`config.mk`:
```
export PLATFORM = ihp-sg13g2
export DESIGN_NAME = text_console_ctrl
export DESIGN_NICKNAME = d
export VERILOG_FILES = /design/src/rtl/text_console_ctrl.sv
export SDC_FILE = /design/constraint.sdc
export NUM_CORES = 1
export LEC_CHECK = 0
export BUFFER_PORTS_ARGS = -buffer_cell sg13g2_buf_2
export CELL_PAD_IN_SITES_DETAIL_PLACEMENT = 1
export CELL_PAD_IN_SITES_GLOBAL_PLACEMENT = 2
export CORE_ASPECT_RATIO = 0.8
export CORE_MARGIN = 25
export CORE_UTILIZATION = 35
export CTS_CLUSTER_DIAMETER = 50
export DETAILED_ROUTE_END_ITERATION = 16
export GPL_TIMING_DRIVEN = 1
export PLACE_DENSITY = 0.89
export SLEW_MARGIN = 5
export SYNTH_ARGS = -nofsm -noshare
export SYNTH_HDL_FRONTEND = slang
export SYNTH_SLANG_ARGS = --single-unit
```
`constraint.sdc`:
```
create_clock -name clk -period 3.1 [get_ports clk]
set_clock_uncertainty 0.1 [all_clocks]
set_input_delay 0.465 -clock clk [delete_from_list [all_inputs] [get_ports clk]]
set_output_delay 0.465 -clock clk [all_outputs]
set_load 0.02 [all_outputs]
```
`src/rtl/text_console_ctrl.sv`:
```
// Cursor and character-RAM write controller for the text console: turns received
// bytes into RAM writes, handling printables, newline, backspace, row blanking and clear.
module text_console_ctrl #(
    parameter int         COLS      = 32,
    parameter int         ROWS      = 4,
    parameter int         START_ROW = 1,
    parameter logic [7:0] NL_CODE   = 8'h7E,
    parameter logic [7:0] BS_CODE   = 8'h08,
    parameter logic [7:0] BLANK     = 8'h20,
    parameter int         ROW_CLEAR = 1,
    parameter int         COL_W     = $clog2(COLS),
    parameter int         ROW_W     = $clog2(ROWS)
) (
    input  logic             clk,
    input  logic             reset,
    input  logic [7:0]       rx_data,
    input  logic             rx_valid,
    input  logic             clear,
    output logic             ram_we,
    output logic [ROW_W-1:0] ram_row,
    output logic [COL_W-1:0] ram_col,
    output logic [7:0]       ram_wdata,
    output logic [ROW_W-1:0] cursor_row,
    output logic [COL_W-1:0] cursor_col,
    output logic             busy,
    output logic             dropped
);

    typedef enum logic [1:0] {IDLE, SWEEP_ROW, SWEEP_ALL} state_t;

    localparam logic [COL_W-1:0] LAST_COL = COL_W'(COLS - 1);
    localparam logic [ROW_W-1:0] LAST_ROW = ROW_W'(ROWS - 1);
    localparam logic [ROW_W-1:0] HOME_ROW = ROW_W'(START_ROW);
    localparam logic [COL_W-1:0] COL_ONE  = COL_W'(1);
    localparam logic [ROW_W-1:0] ROW_ONE  = ROW_W'(1);

    state_t           state;
    logic [ROW_W-1:0] sweep_row;
    logic [COL_W-1:0] sweep_col;
    logic             sweep_done;

    logic             is_nl;
    logic             is_bs;
    logic [ROW_W-1:0] next_row;

    // Control codes match on the 7-bit ASCII part only, so bit 7 is ignored.
    assign is_nl    = (rx_data[6:0] == NL_CODE[6:0]);
    assign is_bs    = (rx_data[6:0] == BS_CODE[6:0]);
    assign next_row = (cursor_row == LAST_ROW) ? '0 : cursor_row + ROW_ONE;

    // NOTE: every state and output is assigned with <= in this one clocked block, so
    // all outputs are plain registers and no read sees a same-cycle update.
    always_ff @(posedge clk) begin
        if (reset) begin
            state      <= IDLE;
            cursor_row <= HOME_ROW;
            cursor_col <= '0;
            ram_we     <= 1'b0;
            ram_row    <= '0;
            ram_col    <= '0;
            ram_wdata  <= '0;
            busy       <= 1'b0;
            dropped    <= 1'b0;
            sweep_row  <= '0;
            sweep_col  <= '0;
            sweep_done <= 1'b0;
        end else begin
            ram_we <= 1'b0;
            if (clear) begin
                // The first cell is written immediately; the sweep registers point at the next one.
                state      <= SWEEP_ALL;
                busy       <= 1'b1;
                dropped    <= 1'b0;
                ram_we     <= 1'b1;
                ram_row    <= '0;
                ram_col    <= '0;
                ram_wdata  <= BLANK;
                sweep_row  <= '0;
                sweep_col  <= COL_ONE;
                sweep_done <= 1'b0;
            end else begin
                if (rx_valid && state != IDLE)
                    dropped <= 1'b1;

                case (state)
                    IDLE: begin
                        if (rx_valid) begin
                            if (is_nl) begin
                                cursor_row <= next_row;
                                cursor_col <= '0;
                                if (ROW_CLEAR != 0) begin
                                    state      <= SWEEP_ROW;
                                    busy       <= 1'b1;
                                    ram_we     <= 1'b1;
                                    ram_row    <= next_row;
                                    ram_col    <= '0;
                                    ram_wdata  <= BLANK;
                                    sweep_row  <= next_row;
                                    sweep_col  <= COL_ONE;
                                    sweep_done <= 1'b0;
                                end
                            end else if (is_bs) begin
                                if (cursor_col != '0) begin
                                    cursor_col <= cursor_col - COL_ONE;
                                    ram_we     <= 1'b1;
                                    ram_row    <= cursor_row;
                                    ram_col    <= cursor_col - COL_ONE;
                                    ram_wdata  <= BLANK;
                                end
                            end else begin
                                ram_we    <= 1'b1;
                                ram_row   <= cursor_row;
                                ram_col   <= cursor_col;
                                ram_wdata <= rx_data;
                                if (cursor_col == LAST_COL) begin
                                    cursor_col <= '0;
                                    cursor_row <= next_row;
                                    // The character occupies this write slot, so the sweep starts at column 0 next cycle.
                                    if (ROW_CLEAR != 0) begin
                                        state      <= SWEEP_ROW;
                                        busy       <= 1'b1;
                                        sweep_row  <= next_row;
                                        sweep_col  <= '0;
                                        sweep_done <= 1'b0;
                                    end
                                end else begin
                                    cursor_col <= cursor_col + COL_ONE;
                                end
                            end
                        end
                    end

                    SWEEP_ROW: begin
                        if (sweep_done) begin
                            state <= IDLE;
                            busy  <= 1'b0;
                        end else begin
                            ram_we    <= 1'b1;
                            ram_row   <= sweep_row;
                            ram_col   <= sweep_col;
                            ram_wdata <= BLANK;
                            if (sweep_col == LAST_COL)
                                sweep_done <= 1'b1;
                            else
                                sweep_col <= sweep_col + COL_ONE;
                        end
                    end

                    SWEEP_ALL: begin
                        if (sweep_done) begin
                            state      <= IDLE;
                            busy       <= 1'b0;
                            cursor_row <= HOME_ROW;
                            cursor_col <= '0;
                        end else begin
                            ram_we    <= 1'b1;
                            ram_row   <= sweep_row;
                            ram_col   <= sweep_col;
                            ram_wdata <= BLANK;
                            if (sweep_col == LAST_COL) begin
                                sweep_col <= '0;
                                if (sweep_row == LAST_ROW)
                                    sweep_done <= 1'b1;
                                else
                                    sweep_row <= sweep_row + ROW_ONE;
                            end else begin
                                sweep_col <= sweep_col + COL_ONE;
                            end
                        end
                    end

                    default: begin
                        state <= IDLE;
                        busy  <= 1'b0;
                    end
                endcase
            end
        end
    end

endmodule

```
==> flow_summary.toml <==
[setup_path]
worst_path_max_delay_cell = "nor4_2"
end_kind = "flip-flop"
required_ps = 3100
cp_top_family = "simple AND/OR/NAND/NOR gates"
critical_path.startpoint_type = "primary input"
cp_cell_sequence = "buf_2 -> nor4_2 -> and4_1 -> a21oi_2 -> or2_1 -> buf_1 -> buf_1 -> o21ai_1 -> a21oi_1"
max_stage_delay_ps = 250
critical_path_class = "in2reg"
worstPathArrival_ps = 1760
path_common_cell = "buf_1"
crit_path_max_fanout = 7
cp.buffers_inverters = 3

[synthesis]
netlist.area_leader.share_pct = 44.7
yosysSeqAreaShare_pct = 44.7
synth-main-ff-cell = "dfrbpq_1"
ys_warn_count = 1
synth_area_leaders = "dfrbpq_1, o21ai_1, a21oi_1, nand2_1, nor2_1"
synth.avg_cell_area_sq_um = 15.1
synth_top_area_cell = "dfrbpq_1"
synth-seq-cells = 35
syn_inst = 254
syn_area_sq_um = 3830
synth_cell_types = 34

[clock_network]
clock_latency_ps = 230
clk_pin_slew_ps = 40
clock-root-buffer = "buf_4"
cts_max_path_buffers = 2
h-tree-depth = 3
clock-sinks = 35
ctsResizeCount = 0
postCtsSetupRepairBufs = 0
numCtsBuffers = 9
hold_buffers = 0
tritoncts = "done"

[timing]
drv_fanout = 0
fin_crit_ps = 1760
finalHoldViolCount = 0
slew_violations = 0
slew_headroom_pct = 80.5
tns_ps = 0
worst_slew_pin_slew_ps = 488
fin_crit_sh_pct = 56.7
rsz0062_at_grt = "false"
finalSetupViolCount = 0
fmax_ghz = 0.569

[cells_and_area]
synthToLayoutAreaGrowth_pct = 18.6
nFillCells = 785
finalNetCount = 349
fin_cells = 340
num_antenna_cells = 0
fin_area_sq_um = 4550
drive_gt1_share_pct = 15.9

[route]
ant_nets = 0
wire_per_inst_microns = 27.5
drtPass1Iterations = 5
drt-initial-drc-count = 77
vias = 2049
vias_per_cell = 6.03
routed_wl_mm = 9.36
drc = 0

[global_route]
grtUsagemetal3_pct = 8.96
globalRouteOverflowTotal = 0
gr-usage-metal2_pct = 12.7
antenna_found_initial = 0
grt_util_metal4_pct = 0.155
grt-busiest-layer = "Metal2"
grt_pass1_vias = 2260
grt_pass1_wl_mm = 14.5
track_usage_pct = 5.33
grt_max_degree = 9

[pwr]
pwr-share-comb_pct = 11.1
switching_share_pct = 20.1
power_density_nw_per_um2 = 213
power.static_leakage_nw = 356
seqPwrFrac_pct = 65.7
p_switching_uw = 194
p_int_uw = 774
ir_drop_mv = 2.53
clkPwrFrac_pct = 23.3

[floorplanning]
boundaryPins = 37
die_area_sq_um = 24000
taps = 0
initial_core_util_pct = 36.4
die_w_microns = 167
core_sq_um = 10500
die_y_microns = 144
placementRows = 24

[hold_path]
hp-class = "reg2reg"

[place]
dp_hpwl_mm = 7.46
dp_cells = 326
place_congestion = 0.472
port_buffers = 36
place_area_sq_um = 4390

[run_status]
status = "completed"

[job]
maxCapViolCount = 0
==> flip-flops by register name, indices dropped and copies added (netlist names) <==
signal and count:
busy 1, dropped 1, ram_col 5, state 2
cursor_col 5, ram_we 1, cursor_row 2, sweep_row 2
ram_wdata 8, sweep_done 1, sweep_col 5, ram_row 2
==> stage by stage <==
stage / setup slack [ps] / hold WS (ps) / total power [mW] / utilization (%)
3_5_place_dp: 1130 / 190 / 0.750 / 41.7
5_1_grt: 1260 / 224 / 1.01 / 43.2
3_3_place_gp: 1190 / 181 / 0.748 / 41.7
6_report: 1340 / 198 / 0.969 / 43.2
4_1_cts: 1370 / 207 / 0.973 / 43.2
2_1_floorplan: 1530 / 211 / 0.714 / -
==> cell type report <==
cell class | count | area [sq um] | share of cell area, %
inverter | 9 | 49.0 | 1.08
tie | 35 | 254 | 5.58
sequential | 35 | 1710 | 37.7
timing repair buffer | 48 | 414 | 9.09
multi-input combinational | 199 | 1960 | 43.1
clock buffer | 9 | 131 | 2.87
clock inverter | 5 | 27.2 | 0.598
==> synth_stat cells (5+ instances only) <==
library cell / number
o21ai_1: 30
a221oi_1: 7
dfrbpq_1: 35
inv_1: 9
xnor2_1: 6
nor3_1: 6
nor2_1: 25
nand2_1: 25
a21oi_1: 24
and2_1: 5
nor2b_1: 7
or2_1: 5
nand3_1: 14
a22oi_1: 7
==> worst reg2reg max path, stage delays in order (launching register included) <==
cell and delay (ps):
dfrbpq_1 250, buf_1 170, or2_1 200, buf_1 190, nor2_2 80, a221oi_1 270
mux2_1 230, or2_1 100
==> final timing paths <==
path	startpoint	end	slack, ps	depth (start not counted)
max	rx_data[1]	ram_col[4]$_SDFFE_PP0P_	1340	9
min	dropped$_SDFFE_PP0P_	dropped$_SDFFE_PP0P_	200	2
min reg2reg	dropped$_SDFFE_PP0P_	dropped$_SDFFE_PP0P_	200	2
max reg2reg	state[1]$_SDFFE_PP0P_	cursor_row[0]$_SDFFE_PP1P_	1420	7
==> cells in the final DEF (no fill, tap or decap), types with 5 or more instances in the layout <==
master and count:
tiehi 35, or2_1 5, buf_4 9, buf_1 12, inv_1 14, nor2_1 25
and2_1 5, buf_2 36, o21ai_1 30, nor3_1 6, a21oi_1 24, xnor2_1 6
a22oi_1 7, nor2b_1 7, dfrbpq_1 35, nand3_1 14, nand2_1 25, a221oi_1 7
==> metal layers <==
metal | vias to the layer above | routed length, microns
Metal5 | - | 1
Metal3 | 28 | 4240
Metal1 | 1065 | -
Metal4 | 2 | 162
Metal2 | 954 | 4950
==> power groups by stage <==
stage / logic (mW) / registers [mW] / clock network (mW)
2_1_floorplan: 0.0662 / 0.647 / 0
3_3_place_gp: 0.105 / 0.644 / 0
3_5_place_dp: 0.106 / 0.644 / 0
4_1_cts: 0.107 / 0.636 / 0.230
5_1_grt: 0.119 / 0.638 / 0.251
6_report: 0.107 / 0.636 / 0.226
==> logic make-up after synthesis <==
family                 count (synthesis)  share of synthesized area, %
flip-flops                            35                          44.7
AND/OR/NAND/NOR                      111                          25.7
XOR/XNOR                               9                          3.41
multiplexers                           5                          2.41
AO/OA/AOI/OAI                         74                          19.5
buffers and inverters                 19                          3.98
other                                  1                         0.189
Power figures use the tool's default switching activity.
